===== src/rtl/detection_pkg.sv =====
// Shared constants for the detection result merger: memory-port default widths,
// detection window sizes and the channel-index width helper.
package detection_pkg;

  localparam int ADDR_W_DEFAULT = 13;
  localparam int DATA_W_DEFAULT = 32;

  localparam int WIN_SIZE_CH0 = 23;
  localparam int WIN_SIZE_CH1 = 19;
  localparam int WIN_SIZE_CH2 = 17;

  // Keeps channel-index ports at least one bit wide for a single-channel build.
  function automatic int chIdxWidth(input int numCh);
    return (numCh > 1) ? $clog2(numCh) : 1;
  endfunction

  function automatic int winSize(input int ch);
    case (ch)
      0:       return WIN_SIZE_CH0;
      1:       return WIN_SIZE_CH1;
      default: return WIN_SIZE_CH2;
    endcase
  endfunction

endpackage


===== src/rtl/detection_result_fifo.sv =====
// One channel's result FIFO: first-word-fall-through read, registered full/empty,
// a push into a full FIFO is refused even if a pop happens on the same edge.
module detection_result_fifo #(
  parameter  int DEPTH = 4,
  parameter  int WIDTH = 45,
  localparam int PTR_W = $clog2(DEPTH),
  localparam int CNT_W = PTR_W + 1
) (
  input  logic             iClk,
  input  logic             iReset,
  input  logic             iPush,
  input  logic [WIDTH-1:0] iData,
  input  logic             iPop,
  output logic [WIDTH-1:0] oData,
  output logic [CNT_W-1:0] oCount,
  output logic             oFull,
  output logic             oEmpty
);

  logic [WIDTH-1:0] mem [DEPTH];
  logic [PTR_W-1:0] wrPtr;
  logic [PTR_W-1:0] rdPtr;
  logic             pushOk;
  logic             popOk;
  logic [CNT_W-1:0] countNext;

  assign pushOk = iPush && !oFull;
  assign popOk  = iPop && !oEmpty;
  // Asynchronous read so the head entry reaches the output slot on the next edge.
  assign oData  = mem[rdPtr];

  always_comb begin
    countNext = oCount;
    if (pushOk && !popOk) begin
      countNext = oCount + CNT_W'(1);
    end else if (popOk && !pushOk) begin
      countNext = oCount - CNT_W'(1);
    end
  end

  always_ff @(posedge iClk or posedge iReset) begin
    if (iReset) begin
      wrPtr  <= '0;
      rdPtr  <= '0;
      oCount <= '0;
      oFull  <= 1'b0;
      oEmpty <= 1'b1;
    end else begin
      if (pushOk) wrPtr <= wrPtr + PTR_W'(1);
      if (popOk)  rdPtr <= rdPtr + PTR_W'(1);
      oCount <= countNext;
      oFull  <= (countNext == CNT_W'(DEPTH));
      oEmpty <= (countNext == '0);
    end
  end

  always_ff @(posedge iClk) begin
    if (pushOk) mem[wrPtr] <= iData;
  end

endmodule


===== src/rtl/detection_result_merger.sv =====
// Merges per-window detection results into one output-memory write stream with
// round-robin arbitration. Define DETECTION_MERGER_STATS_EN to add oHit_count.
module detection_result_merger
  import detection_pkg::*;
#(
  parameter  int NUM_CH     = 3,
  parameter  int ADDR_W     = ADDR_W_DEFAULT,
  parameter  int DATA_W     = DATA_W_DEFAULT,
  parameter  int FIFO_DEPTH = 4,
  localparam int CH_W       = chIdxWidth(NUM_CH)
) (
  input  logic                     iClk,
  input  logic                     iReset,
  input  logic                     iFrame_start,
  input  logic [NUM_CH-1:0]        iWrreq_OM,
  input  logic [NUM_CH*ADDR_W-1:0] iAddr_OM,
  input  logic [NUM_CH*DATA_W-1:0] iData_out,
  input  logic [NUM_CH-1:0]        iFinish,
  input  logic                     iWait_OM,
  output logic [NUM_CH-1:0]        oFull,
  output logic [NUM_CH-1:0]        oOverflow,
  output logic                     oWrreq_OM,
  output logic [ADDR_W-1:0]        oAddr_OM,
  output logic [DATA_W-1:0]        oData_OM,
  output logic [CH_W-1:0]          oCh_OM,
  output logic                     oFrame_done
`ifdef DETECTION_MERGER_STATS_EN
  ,
  output logic [NUM_CH*16-1:0]     oHit_count
`endif
);

  localparam int ENT_W = ADDR_W + DATA_W;
  localparam int CNT_W = $clog2(FIFO_DEPTH) + 1;

  logic [NUM_CH-1:0] fifoPop;
  logic [NUM_CH-1:0] fifoEmpty;
  logic [ENT_W-1:0]  fifoOut   [NUM_CH];
  logic [CNT_W-1:0]  fifoCount [NUM_CH];
  logic [CH_W-1:0]   lastGrant;
  logic [CH_W-1:0]   grantIdx;
  logic              grantValid;
  logic              slotFree;
  logic              slotLoad;
  logic              allEmpty;
  logic              fired;
  logic [NUM_CH-1:0] done;

  genvar gi;
  generate
    for (gi = 0; gi < NUM_CH; gi++) begin : gCh
      detection_result_fifo #(
        .DEPTH (FIFO_DEPTH),
        .WIDTH (ENT_W)
      ) uFifo (
        .iClk   (iClk),
        .iReset (iReset),
        .iPush  (iWrreq_OM[gi]),
        .iData  ({iAddr_OM[gi*ADDR_W +: ADDR_W], iData_out[gi*DATA_W +: DATA_W]}),
        .iPop   (fifoPop[gi]),
        .oData  (fifoOut[gi]),
        .oCount (fifoCount[gi]),
        .oFull  (oFull[gi]),
        .oEmpty (fifoEmpty[gi])
      );
      assign fifoPop[gi] = slotLoad && (grantIdx == CH_W'(gi));
    end
  endgenerate

  // Descending scan: the last hit is the nearest non-empty channel after lastGrant.
  always_comb begin
    grantIdx   = '0;
    grantValid = 1'b0;
    for (int k = NUM_CH; k >= 1; k--) begin
      if (!fifoEmpty[CH_W'((int'(lastGrant) + k) % NUM_CH)]) begin
        grantIdx   = CH_W'((int'(lastGrant) + k) % NUM_CH);
        grantValid = 1'b1;
      end
    end
  end

  always_comb begin
    allEmpty = 1'b1;
    for (int k = 0; k < NUM_CH; k++) begin
      if (fifoCount[k] != '0) allEmpty = 1'b0;
    end
  end

  assign slotFree    = !oWrreq_OM || !iWait_OM;
  assign slotLoad    = slotFree && grantValid;
  assign oFrame_done = (&done) && allEmpty && !oWrreq_OM && !fired;

  always_ff @(posedge iClk or posedge iReset) begin
    if (iReset) begin
      oWrreq_OM <= 1'b0;
      oAddr_OM  <= '0;
      oData_OM  <= '0;
      oCh_OM    <= '0;
      lastGrant <= CH_W'(NUM_CH - 1);
      done      <= '0;
      oOverflow <= '0;
      fired     <= 1'b0;
    end else begin
      if (slotFree) begin
        oWrreq_OM <= grantValid;
        if (grantValid) begin
          {oAddr_OM, oData_OM} <= fifoOut[grantIdx];
          oCh_OM               <= grantIdx;
        end
      end
      // A new frame overrides same-edge finish, overflow and grant updates.
      if (iFrame_start) begin
        lastGrant <= CH_W'(NUM_CH - 1);
        done      <= '0;
        oOverflow <= '0;
        fired     <= 1'b0;
      end else begin
        if (slotLoad)    lastGrant <= grantIdx;
        done      <= done | iFinish;
        oOverflow <= oOverflow | (iWrreq_OM & oFull);
        if (oFrame_done) fired <= 1'b1;
      end
    end
  end

`ifdef DETECTION_MERGER_STATS_EN
  logic        xfer;
  logic [15:0] hitCount [NUM_CH];

  assign xfer = oWrreq_OM && !iWait_OM;

  generate
    for (gi = 0; gi < NUM_CH; gi++) begin : gHit
      always_ff @(posedge iClk or posedge iReset) begin
        if (iReset) begin
          hitCount[gi] <= '0;
        end else if (iFrame_start) begin
          hitCount[gi] <= '0;
        end else if (xfer && (oCh_OM == CH_W'(gi)) && (hitCount[gi] != 16'hFFFF)) begin
          hitCount[gi] <= hitCount[gi] + 16'd1;
        end
      end
      assign oHit_count[gi*16 +: 16] = hitCount[gi];
    end
  endgenerate
`endif

endmodule


===== config.mk =====
export PLATFORM = asap7
export DESIGN_NAME = detection_result_merger
export DESIGN_NICKNAME = d
export VERILOG_FILES = /design/src/rtl/detection_pkg.sv /design/src/rtl/detection_result_fifo.sv /design/src/rtl/detection_result_merger.sv
export SDC_FILE = /design/constraint.sdc
export NUM_CORES = 1
export LEC_CHECK = 0
export BUFFER_PORTS_ARGS = -buffer_cell BUFx2_ASAP7_75t_R
export CAP_MARGIN = 20
export CORE_ASPECT_RATIO = 1.4
export CORE_MARGIN = 1.5
export CORE_UTILIZATION = 40
export CORNER = TC
export CTS_BUF_LIST = BUFx16f_ASAP7_75t_R
export DETAILED_ROUTE_END_ITERATION = 7
export GPL_TIMING_DRIVEN = 0
export PLACE_DENSITY = 0.57
export SYNTH_ARGS = -nofsm -noshare
export SYNTH_HDL_FRONTEND = slang
export SYNTH_SLANG_ARGS = --single-unit
export TNS_END_PERCENT = 20

===== constraint.sdc =====
# times in ps, capacitances in fF
create_clock -name iClk -period 500 [get_ports iClk]
set_input_delay 100 -clock iClk [delete_from_list [all_inputs] [get_ports iClk]]
set_output_delay 100 -clock iClk [all_outputs]
set_load 1 [all_outputs]

==> results of run 1 <==
-- worst max-delay path, stage by stage, from the launching register on --
cell and delay [ps]:
DFFASRHQNx1 80, AND4x1 38, AND5x1 42, AND4x1 38, BUFx2 24
-- per-layer routing --
metal	vias to the layer above	wire [um]	track usage, %
M7	-	0	0
M6	0	3	0
M5	2	245	1.719
M4	144	908	2.565
M3	1303	5728	22.82
M2	16170	4344	24.04
M1	11100	-	-
-- worst max-delay path by stage --
stage | from | to | cells past startpoint
after global placement | iReset | gCh[1].uFifo.oEmpty | 2
final | gCh[1].uFifo.oCount[2] | oFrame_done | 4
after floorplan | iReset | gCh[0].uFifo.oEmpty | 1
after CTS | gCh[1].uFifo.oCount[2] | oFrame_done | 4
after detailed placement | gCh[1].uFifo.rdPtr[1] | oData_OM[29] | 6
after global routing | gCh[1].uFifo.oCount[2] | oFrame_done | 4
-- flip-flops by register name, indices dropped and copies added, names as in the netlist --
signal            flops
oOverflow             3
oWrreq_OM             1
done                  3
gCh.uFifo.oEmpty      3
gCh.uFifo.oCount      9
oAddr_OM             13
gCh.uFifo.wrPtr       6
gCh.uFifo.mem       540
oCh_OM                2
lastGrant             2
gCh.uFifo.oFull       3
gCh.uFifo.rdPtr       6
oData_OM             32
fired                 1
-- cells in the mapped netlist (all sizes together) (3+ instances only) --
master | count | area [um2]
AND3 | 17 | 1.487
AND5 | 5 | 0.5832
AO221 | 50 | 7.917
INV | 309 | 13.60
DFFHQN | 540 | 157.5
OA211 | 228 | 26.59
AOI21 | 3 | 0.3499
AO32 | 3 | 0.3499
AND2 | 12 | 1.050
AND4 | 9 | 0.9185
AO211 | 5 | 1.166
NOR2 | 591 | 51.70
OR3 | 6 | 0.5249
OR2 | 47 | 4.112
OAI21 | 46 | 5.365
OA21 | 10 | 1.021
XNOR2 | 16 | 2.610
OR5 | 45 | 5.249
AO21 | 687 | 60.10
BUF | 247 | 20.00
DFFASRHQN | 84 | 31.84
NAND2 | 191 | 16.71
OA31 | 4 | 0.8748
-- stage by stage --
step	setup TNS [ps]	hold WS (ps)
final	0	29.36
after global routing	0	23.30
after CTS	0	22.13
after detailed placement	0	57.99
after global placement	-278.2	57.12
after floorplan	0	55.10
-- cells in the final DEF (no fill, tap or decap), types with 17 or more instances in the layout --
cell type    synthesis  routed
AO21x1             687     687
NOR2x1             591     591
DFFHQNx1           540     540
BUFx2              232     430
INVx1              304     308
OA211x2            228     228
NAND2x1            191     191
DFFASRHQNx1         84      84
TIEHIx1              1      84
OR2x2               47      47
OAI21x1             46      46
OR5x1               45      45
AO221x2             43      43
BUFx16f              0      39
AND3x1              17      17
-- power breakdown --
part           internal [mW]  total, mW  switching, mW
registers               2.84       3.40          0.554
clock network          0.543       1.09          0.549
logic                   2.04       4.00           1.95
-- cell families after synthesis --
| group | share of synthesized area [%] |
|---|---|
| AO/OA/AOI/OAI | 25.27 |
| AND/OR/NAND/NOR | 20.05 |
| flip-flops | 45.80 |
| buffers and inverters | 8.130 |
| XOR/XNOR | 0.7089 |
| adder cells (fa/ha/maj) | 0.03174 |
| other | 0.01058 |
-- layout make-up --
cell class	instances	share of cell area [%]
repair buffers	200	3.328
inverters	309	2.986
plain buffers	247	4.382
flip-flops and latches	624	41.47
well taps	351	2.242
clock buffers	38	2.670
multi-input cells	1986	41.71
clock inverters	25	0.4024
tie cells	84	0.8049
==> flow_metrics.py, run 1 <==
metrics = {
    "clock_tree": {
        "hold_buffers": 0,
        "cts_resized": 0,
        "cts_buffer_depth": 3,
        "numClockSinks": 624,
        "cts.clk_slew.worst_paths_ps": 18,
        "cts_tree": "done",
        "ctsRootBufferMaster": "BUFx16f",
        "numCtsBuffers": 35,
        "post-cts-setup-buffer-count": 0,
        "htreeDepth": 2,
        "clk_latency_ps": 80,
    },
    "finish": {
        "seqCellArea_um2": 189.3,
        "post-route-util_pct": 44.55,
        "layout.cells.non_filler": 3864,
        "syn2layout_area_growth_pct": 10.43,
        "fin_area_um2": 456.5,
        "drive_above_1_share_pct": 24.99,
        "insertedDiodeCount": 0,
        "fill_cells": 5587,
        "nNetsFinal": 3632,
        "multiInputGateArea_um2": 190.4,
    },
    "place": {
        "dp_hpwl_um": 8394,
        "dpl_cell_area_um2": 442.5,
        "pre_cts_ws_ps": 126.5,
        "post-place-cells": 3801,
        "numPortBuffers": 198,
        "routabilityCongestion": 0.5946,
    },
    "die": {
        "start_util_pct": 40.34,
        "die_w_um": 30.17,
        "io_pins": 200,
        "num_rows": 140,
        "placeableCoreArea_um2": 1025,
        "dieArea_um2": 1238,
        "die_y_um": 41.04,
    },
    "critical_path": {
        "path_class": "flop to output port",
        "crit_fanout": 6,
        "critPathCaptureType": "output port",
        "r2r-end": "oData_OM[26]",
        "r2r_cells": 6,
        "required_ps": 400,
        "cp.arrival_ps": 302,
        "rr_startpoint": "gCh[1].uFifo.rdPtr[1]",
        "cp-start-kind": "flop",
        "r2r_setup_slack_ps": 115,
    },
    "synthesis": {
        "synth-seq-cells": 624,
        "synth-seq-area-share_pct": 45.80,
        "synth_area_um2": 413.4,
        "synth_cells": 3167,
        "ys_warn_count": 1,
        "ys_async_sr_fraction_pct": 13.46,
        "syn_area_per_cell_um2": 0.1305,
        "synth_flop_cell": "DFFHQNx1",
        "ys_types": 40,
    },
    "power": {
        "worst_ir_drop_vdd_mv": 7.981,
        "fin_total_pwr_mw": 8.490,
        "p_per_area_nw_per_um2": 18600,
        "cellLeakagePower_nw": 348.4,
    },
    "timing": {
        "relSlewSlack_pct": 61.27,
        "rsz0062_at_grt": "no",
        "period_share_pct": 80.48,
        "final_hold_viol_count": 0,
        "min_period_ps": 402.4,
        "tightest_slew_ps": 123.9,
        "skew_ps": 8.940,
        "fin_ws_ps": 97.58,
        "finalSetupViolCount": 0,
        "slew_violations": 0,
        "fmax_mhz": 2485,
    },
    "route": {
        "drt_wl_total_um": 11230,
        "dr.pass1.iters": 4,
        "vias": 28720,
        "drc": 0,
        "drt_iter0_markers": 733,
        "avgRoutedWirePerCell_um": 2.906,
        "avgViaCountPerCell": 7.433,
        "ant_nets": 0,
    },
    "min_path": {
        "min_path_type": "primary input to asynchronous set/reset pin",
    },
    "status": {
        "status": "finished clean",
    },
    "grt": {
        "grt_max_degree": 37,
        "grt_use_total_pct": 10.57,
        "grt_pass1_wl_um": 15910,
        "gr-total-overflow": 0,
        "grt_pass1_vias": 25560,
    },
    "flow_run": {
        "cap_violations": 0,
    },
}
Power figures use the tool's default switching activity.
==> inputs of run 2 (changes only) <==
--- a/config.mk
+++ b/config.mk
@@ -14,7 +14,7 @@
 export CTS_BUF_LIST = BUFx16f_ASAP7_75t_R
 export DETAILED_ROUTE_END_ITERATION = 7
 export GPL_TIMING_DRIVEN = 0
-export PLACE_DENSITY = 0.57
+export PLACE_DENSITY = 0.59
 export SYNTH_ARGS = -nofsm -noshare
 export SYNTH_HDL_FRONTEND = slang
 export SYNTH_SLANG_ARGS = --single-unit
==> constraint.sdc (replaced) <==
# times in ps, capacitances in fF
create_clock -name iClk -period 340 [get_ports iClk]
set_input_delay 68 -clock iClk [delete_from_list [all_inputs] [get_ports iClk]]
set_output_delay 68 -clock iClk [all_outputs]
set_load 1 [all_outputs]
==> run 2 against run 1 <==
  * The run now ends with setup timing unresolved
  * Sequential share of layout area fell by 0.19 points
  * Global-route usage decreased by 0.15 points
  * Critical path type is now flop to flop
  * Largest power group unchanged
  * Clock power increased by 40%
  * Setup slack worse by 110 ps
==> flow_metrics.py, run 2 (synthesis gave the netlist of run 1 again) <==
metrics = {
    "finish": {
        "seqCellArea_um2": 189.3,
        "largest_reg_flops": 540,
        "drive_above_1_share_pct": 25.35,
        "insertedDiodeCount": 0,
        "fill_cells": 5517,
        "syn2layout_area_growth_pct": 10.93,
        "final_common_cell": "AO21x1",
        "layout_common_cells": "AO21x1, NOR2x1, DFFHQNx1",
        "regMostFlops": "gCh.uFifo.mem",
        "layout.cells.non_filler": 3881,
        "nNetsFinal": 3650,
        "reg.largest.list": "gCh.uFifo.mem (540), oData_OM (32), oAddr_OM (13)",
        "multiInputGateArea_um2": 190.6,
    },
    "die": {
        "die_w_um": 30.17,
        "io_pins": 200,
        "num_rows": 140,
        "die_y_um": 41.04,
        "placeableCoreArea_um2": 1025,
        "start_util_pct": 40.34,
        "dieArea_um2": 1238,
    },
    "route": {
        "drc": 0,
        "ant_nets": 0,
        "avgViaCountPerCell": 7.428,
        "avgRoutedWirePerCell_um": 2.840,
        "drt-m2-wl_um": 4289,
        "dr_wl_m4_um": 969,
        "dr.pass1.iters": 4,
        "drt_wl_total_um": 11020,
        "drt_iter0_markers": 640,
        "vias": 28830,
        "wl_m3_um": 5477,
    },
    "timing": {
        "skew_ps": 9.009,
        "timing.hold.ws_ps": 9.872,
        "slew_violations": 0,
        "final_hold_viol_count": 0,
        "fmax_mhz": 2854,
        "tightest_slew_ps": 88.44,
        "rsz0062_at_grt": "yes",
        "finalSetupViolCount": 10,
        "setup_tns_ps": -45.06,
        "min_period_ps": 350.4,
        "period_share_pct": 103.1,
        "relSlewSlack_pct": 72.36,
        "fin_ws_ps": -10.37,
    },
    "place": {
        "pre_cts_ws_ps": -31.15,
        "numPortBuffers": 198,
        "dp_hpwl_um": 8208,
        "post-place-cells": 3801,
        "routabilityCongestion": 0.6026,
    },
    "grt": {
        "grt_pass1_wl_um": 15770,
        "gr-total-overflow": 0,
        "grt_max_degree": 41,
        "grt_pass1_vias": 25840,
        "grt_use_total_pct": 10.42,
    },
    "flow_run": {
        "cap_violations": 0,
    },
    "min_path": {
        "min_path_type": "primary input to flop",
        "hold_path_end": "lastGrant[0]",
        "hold_start": "iFrame_start",
        "hold_depth": 2,
    },
    "clock_tree": {
        "htreeDepth": 2,
        "cts_tree": "done",
        "ctsRootBufferMaster": "BUFx16f",
        "numCtsBuffers": 34,
        "cts_buffer_depth": 3,
        "numClockSinks": 624,
        "cts.clk_slew.worst_paths_ps": 18,
        "clk_latency_ps": 82,
    },
    "critical_path": {
        "crit_fanout": 6,
        "r2r_cells": 8,
        "crit_buf_inv": 3,
        "max_stage_delay_ps": 60,
        "worstPathCellList": "BUFx6f, BUFx16f, BUFx6f, NAND2x1, OA211x2, OR5x1, OA211x2, AO221x2",
        "cp-start-kind": "flop",
        "critPathCaptureType": "flop",
        "cp.depth": 8,
        "r2r_setup_slack_ps": -10,
        "required_ps": 411,
        "path_class": "flop to flop",
        "r2r-end": "oAddr_OM[6]",
        "cp_top_family": "compound AO/OA/AOI/OAI gates",
        "cp_slowest_cell": "OR5x1",
        "cp.arrival_ps": 421,
        "rr_startpoint": "gCh[1].uFifo.rdPtr[0]",
    },
    "power": {
        "combPwrFrac_pct": 48.0,
        "power_frac_clock_pct": 12.2,
        "switching_power_mw": 4.518,
        "power.share.switching_pct": 36.10,
        "power.internal_mw": 7.998,
        "p_per_area_nw_per_um2": 27290,
        "worst_ir_drop_vdd_mv": 11.90,
        "p_seq_share_pct": 39.8,
        "fin_total_pwr_mw": 12.52,
        "cellLeakagePower_nw": 350.7,
    },
    "status": {
        "violations": "setup timing",
        "status": "finished with violations",
    },
}
[run 2: layout make-up]
type / count / area share [%]
Buffer: 246 / 4.391
Clock buffer: 35 / 2.448
Clock inverter: 26 / 0.4896
Inverter: 309 / 2.976
Multi-Input combinational cell: 1986 / 41.56
Sequential cell: 624 / 41.28
Tap cell: 351 / 2.232
Tie cell: 84 / 0.8012
Timing Repair Buffer: 220 / 3.819
[run 2: metrics by stage]
| stage | util, % | area (um2) |
|---|---|---|
| 6_report | 44.75 | 458.6 |
| 5_1_grt | 44.75 | 458.6 |
| 3_3_place_gp | 43.10 | 441.7 |
| 4_1_cts | 44.69 | 457.9 |
| 3_5_place_dp | 43.18 | 442.5 |
| 2_1_floorplan | - | 417.0 |
[run 2: routing by layer]
metal,vias up,part of all wire (%),global-route usage [%]
M3,1363,50,22.07
M7,-,0,0
M4,150,8.8,2.854
M1,11140,-,-
M5,0,2.6,1.997
M2,16180,39,23.66
M6,0,0,0
[run 2: worst max-delay path by stage]
| stage | startpoint | to | slack (ps) |
|---|---|---|---|
| floorplan | lastGrant[0] | gCh[1].uFifo.oCount[0] | 43 |
| global route | done[1] | oFrame_done | -21 |
| global placement | gCh[1].uFifo.rdPtr[1] | oAddr_OM[5] | -32 |
| finish | gCh[1].uFifo.rdPtr[0] | oAddr_OM[6] | -10 |
| detailed placement | gCh[1].uFifo.rdPtr[1] | oAddr_OM[3] | -31 |
| CTS | done[1] | oFrame_done | -18 |
[run 2: what timing repair did]
item / CTS / global route
hold buffers: 1 / 0
endpoints found under the hold margin: 13 / 0
setup buffers: 14 / 1
gates cloned: 3 / 1
pin swaps: 5 / 11
gates resized for setup: 20 / 16
setup endpoints to repair: 40 / 35
[run 2: power groups by stage]
stage,clock network (mW),registers (mW),logic [mW]
2_1_floorplan,0,5.00,4.89
3_3_place_gp,0,5.07,5.87
3_5_place_dp,0,5.07,5.90
4_1_cts,1.55,4.99,6.00
5_1_grt,1.61,5.04,6.29
6_report,1.53,4.98,6.00
==> inputs of run 3 (changes only) <==
--- a/config.mk
+++ b/config.mk
@@ -8,13 +8,12 @@
 export BUFFER_PORTS_ARGS = -buffer_cell BUFx2_ASAP7_75t_R
 export CAP_MARGIN = 20
 export CORE_ASPECT_RATIO = 1.4
-export CORE_MARGIN = 1.5
 export CORE_UTILIZATION = 40
 export CORNER = TC
 export CTS_BUF_LIST = BUFx16f_ASAP7_75t_R
 export DETAILED_ROUTE_END_ITERATION = 7
 export GPL_TIMING_DRIVEN = 0
-export PLACE_DENSITY = 0.59
+export PLACE_DENSITY = 0.66
 export SYNTH_ARGS = -nofsm -noshare
 export SYNTH_HDL_FRONTEND = slang
 export SYNTH_SLANG_ARGS = --single-unit
==> run 3 against run 2 <==
  * The flow still finishes with violations (setup timing)
  * Via count is 0.57% higher
  * Worst hold slack worse by 0.84 ps
  * Die area is 5.7% lower
  * Sequential power hardly changed
  * First-iteration DRC count is 2.8% higher
  * Global-route usage is 0.22 points higher
==> flow_metrics.py, run 3 (synthesis gave the netlist of run 1 again) <==
metrics = {
    "timing": {
        "final_hold_viol_count": 0,
        "tightest_slew_ps": 90.46,
        "period_share_pct": 105.8,
        "rsz0062_at_grt": "yes",
        "finalSetupViolCount": 24,
        "skew_ps": 9.638,
        "slew_violations": 0,
        "fin_ws_ps": -19.59,
        "timing.hold.ws_ps": 9.028,
        "relSlewSlack_pct": 71.73,
        "min_period_ps": 359.6,
        "fmax_mhz": 2781,
    },
    "finish": {
        "regMostFlops": "gCh.uFifo.mem",
        "nNetsFinal": 3657,
        "layout_common_cells": "AO21x1, NOR2x1, DFFHQNx1",
        "seqCellArea_um2": 189.3,
        "largest_reg_flops": 540,
        "final_common_cell": "AO21x1",
        "multiInputGateArea_um2": 190.5,
        "syn2layout_area_growth_pct": 11.46,
        "drive_above_1_share_pct": 25.58,
        "post-route-util_pct": 44.96,
        "layout.cells.non_filler": 3889,
        "insertedDiodeCount": 0,
        "fill_cells": 5336,
        "reg.largest.list": "gCh.uFifo.mem (540), oData_OM (32), oAddr_OM (13)",
    },
    "route": {
        "dr.pass1.iters": 4,
        "wl_m3_um": 5304,
        "avgRoutedWirePerCell_um": 2.752,
        "drt_iter0_markers": 658,
        "vias": 28990,
        "avgViaCountPerCell": 7.455,
        "dr.max_layer_used": "M7",
        "ant_nets": 0,
        "drt-m2-wl_um": 3813,
        "drc": 0,
        "dr_wl_m4_um": 1216,
        "drt_wl_total_um": 10700,
    },
    "grt": {
        "grt_use_total_pct": 10.65,
        "grt_pass1_wl_um": 15400,
        "grt_pass1_vias": 25820,
        "grt_max_degree": 40,
        "gr-total-overflow": 0,
    },
    "critical_path": {
        "max_stage_delay_ps": 57,
        "cp-start-kind": "flop",
        "required_ps": 272,
        "cp_top_family": "simple AND/OR/NAND/NOR gates",
        "path_class": "flop to output port",
        "crit_buf_inv": 2,
        "cp_slowest_cell": "DFFASRHQNx1",
        "worstPathCellList": "INVx1, AND4x1, AND5x1, AND4x2, BUFx3",
        "critPathCaptureType": "output port",
        "r2r-end": "oData_OM[0]",
        "r2r_setup_slack_ps": -19,
        "rr_startpoint": "gCh[1].uFifo.rdPtr[0]",
        "crit_fanout": 2,
        "cp.arrival_ps": 292,
        "r2r_cells": 8,
    },
    "die": {
        "die_w_um": 29.17,
        "start_util_pct": 40.34,
        "num_rows": 140,
        "die_y_um": 40.04,
        "io_pins": 200,
        "placeableCoreArea_um2": 1025,
        "dieArea_um2": 1168,
    },
    "power": {
        "p_per_area_nw_per_um2": 27440,
        "worst_ir_drop_vdd_mv": 11.14,
        "fin_total_pwr_mw": 12.64,
        "cellLeakagePower_nw": 354.8,
    },
    "clock_tree": {
        "clk_latency_ps": 82,
        "htreeDepth": 2,
        "cts_buffer_depth": 3,
        "ctsRootBufferMaster": "BUFx16f",
        "numClockSinks": 624,
        "cts.clk_slew.worst_paths_ps": 20,
        "cts_tree": "done",
        "numCtsBuffers": 34,
    },
    "place": {
        "post-place-cells": 3801,
        "numPortBuffers": 198,
        "routabilityCongestion": 0.5931,
        "dp_hpwl_um": 7941,
    },
    "min_path": {
        "hold_depth": 2,
        "min_path_type": "primary input to flop",
        "hold_start": "iFinish[1]",
        "hold_path_end": "done[1]",
    },
    "flow_run": {
        "cap_violations": 0,
    },
    "status": {
        "violations": "setup timing",
        "status": "finished with violations",
    },
}
-- run 3: layout make-up --
cell class,count,share of cell area (%)
repair buffers,229,4.066
clock buffers,41,2.854
inverters,309,2.962
plain buffers,244,4.345
multi-input cells,1986,41.36
clock inverters,21,0.3070
well taps,351,2.222
flip-flops and latches,624,41.09
tie cells,84,0.7975
-- run 3: what timing repair did --
action                                 4_1_cts  5_1_grt
setup buffers                                9       12
gates cloned                                 0        6
hold buffers                                 2        0
gates resized for setup                     10       28
setup endpoints to repair                   46       28
pin swaps                                    3       10
endpoints found under the hold margin        8        0
-- run 3: worst reg2reg max path, stage delays in order, from the launching register on --
cell and delay [ps]:
DFFASRHQNx1 65, BUFx12 32, BUFx12f 21, BUFx4 33
NAND2x1 10, OA211x2 35, OR5x1 58, OA211x2 52
AO221x2 40
-- run 3: worst max path at each step --
stage          cells after the start             startpoint                endpoint  slack, ps
2_1_floorplan                      6           lastGrant[0]  gCh[1].uFifo.oCount[0]         43
3_3_place_gp                       6  gCh[1].uFifo.rdPtr[1]             oAddr_OM[3]        -36
3_5_place_dp                       6  gCh[1].uFifo.rdPtr[1]             oAddr_OM[3]        -35
4_1_cts                            5                done[1]             oFrame_done        -24
5_1_grt                            5                done[1]             oFrame_done        -28
6_report                           5                done[1]             oFrame_done        -20
-- run 3: stage by stage --
| step | setup TNS, ps | setup slack (ps) | instance area [um2] |
|---|---|---|---|
| 5_1_grt | -322.1 | -27.71 | 460.7 |
| 6_report | -195.4 | -19.59 | 460.7 |
| 3_5_place_dp | -771.8 | -34.66 | 442.6 |
| 2_1_floorplan | 0 | 43.43 | 417.0 |
| 4_1_cts | -72.09 | -23.94 | 458.3 |
| 3_3_place_gp | -808.1 | -36.37 | 441.7 |
-- run 3: report_power, final --
group	switching [mW]	internal (mW)	total, mW
sequential	0.804	4.18	4.98
clock	0.789	0.850	1.64
combinational	2.92	3.10	6.02
total	4.51	8.13	12.6
-- run 3: metal layers --
layer,up-vias,GRT usage [%]
M1,11160,-
M2,16020,23.50
M3,1630,22.22
M4,180,3.520
M6,4,0
M5,6,2.581
M7,-,0.1039
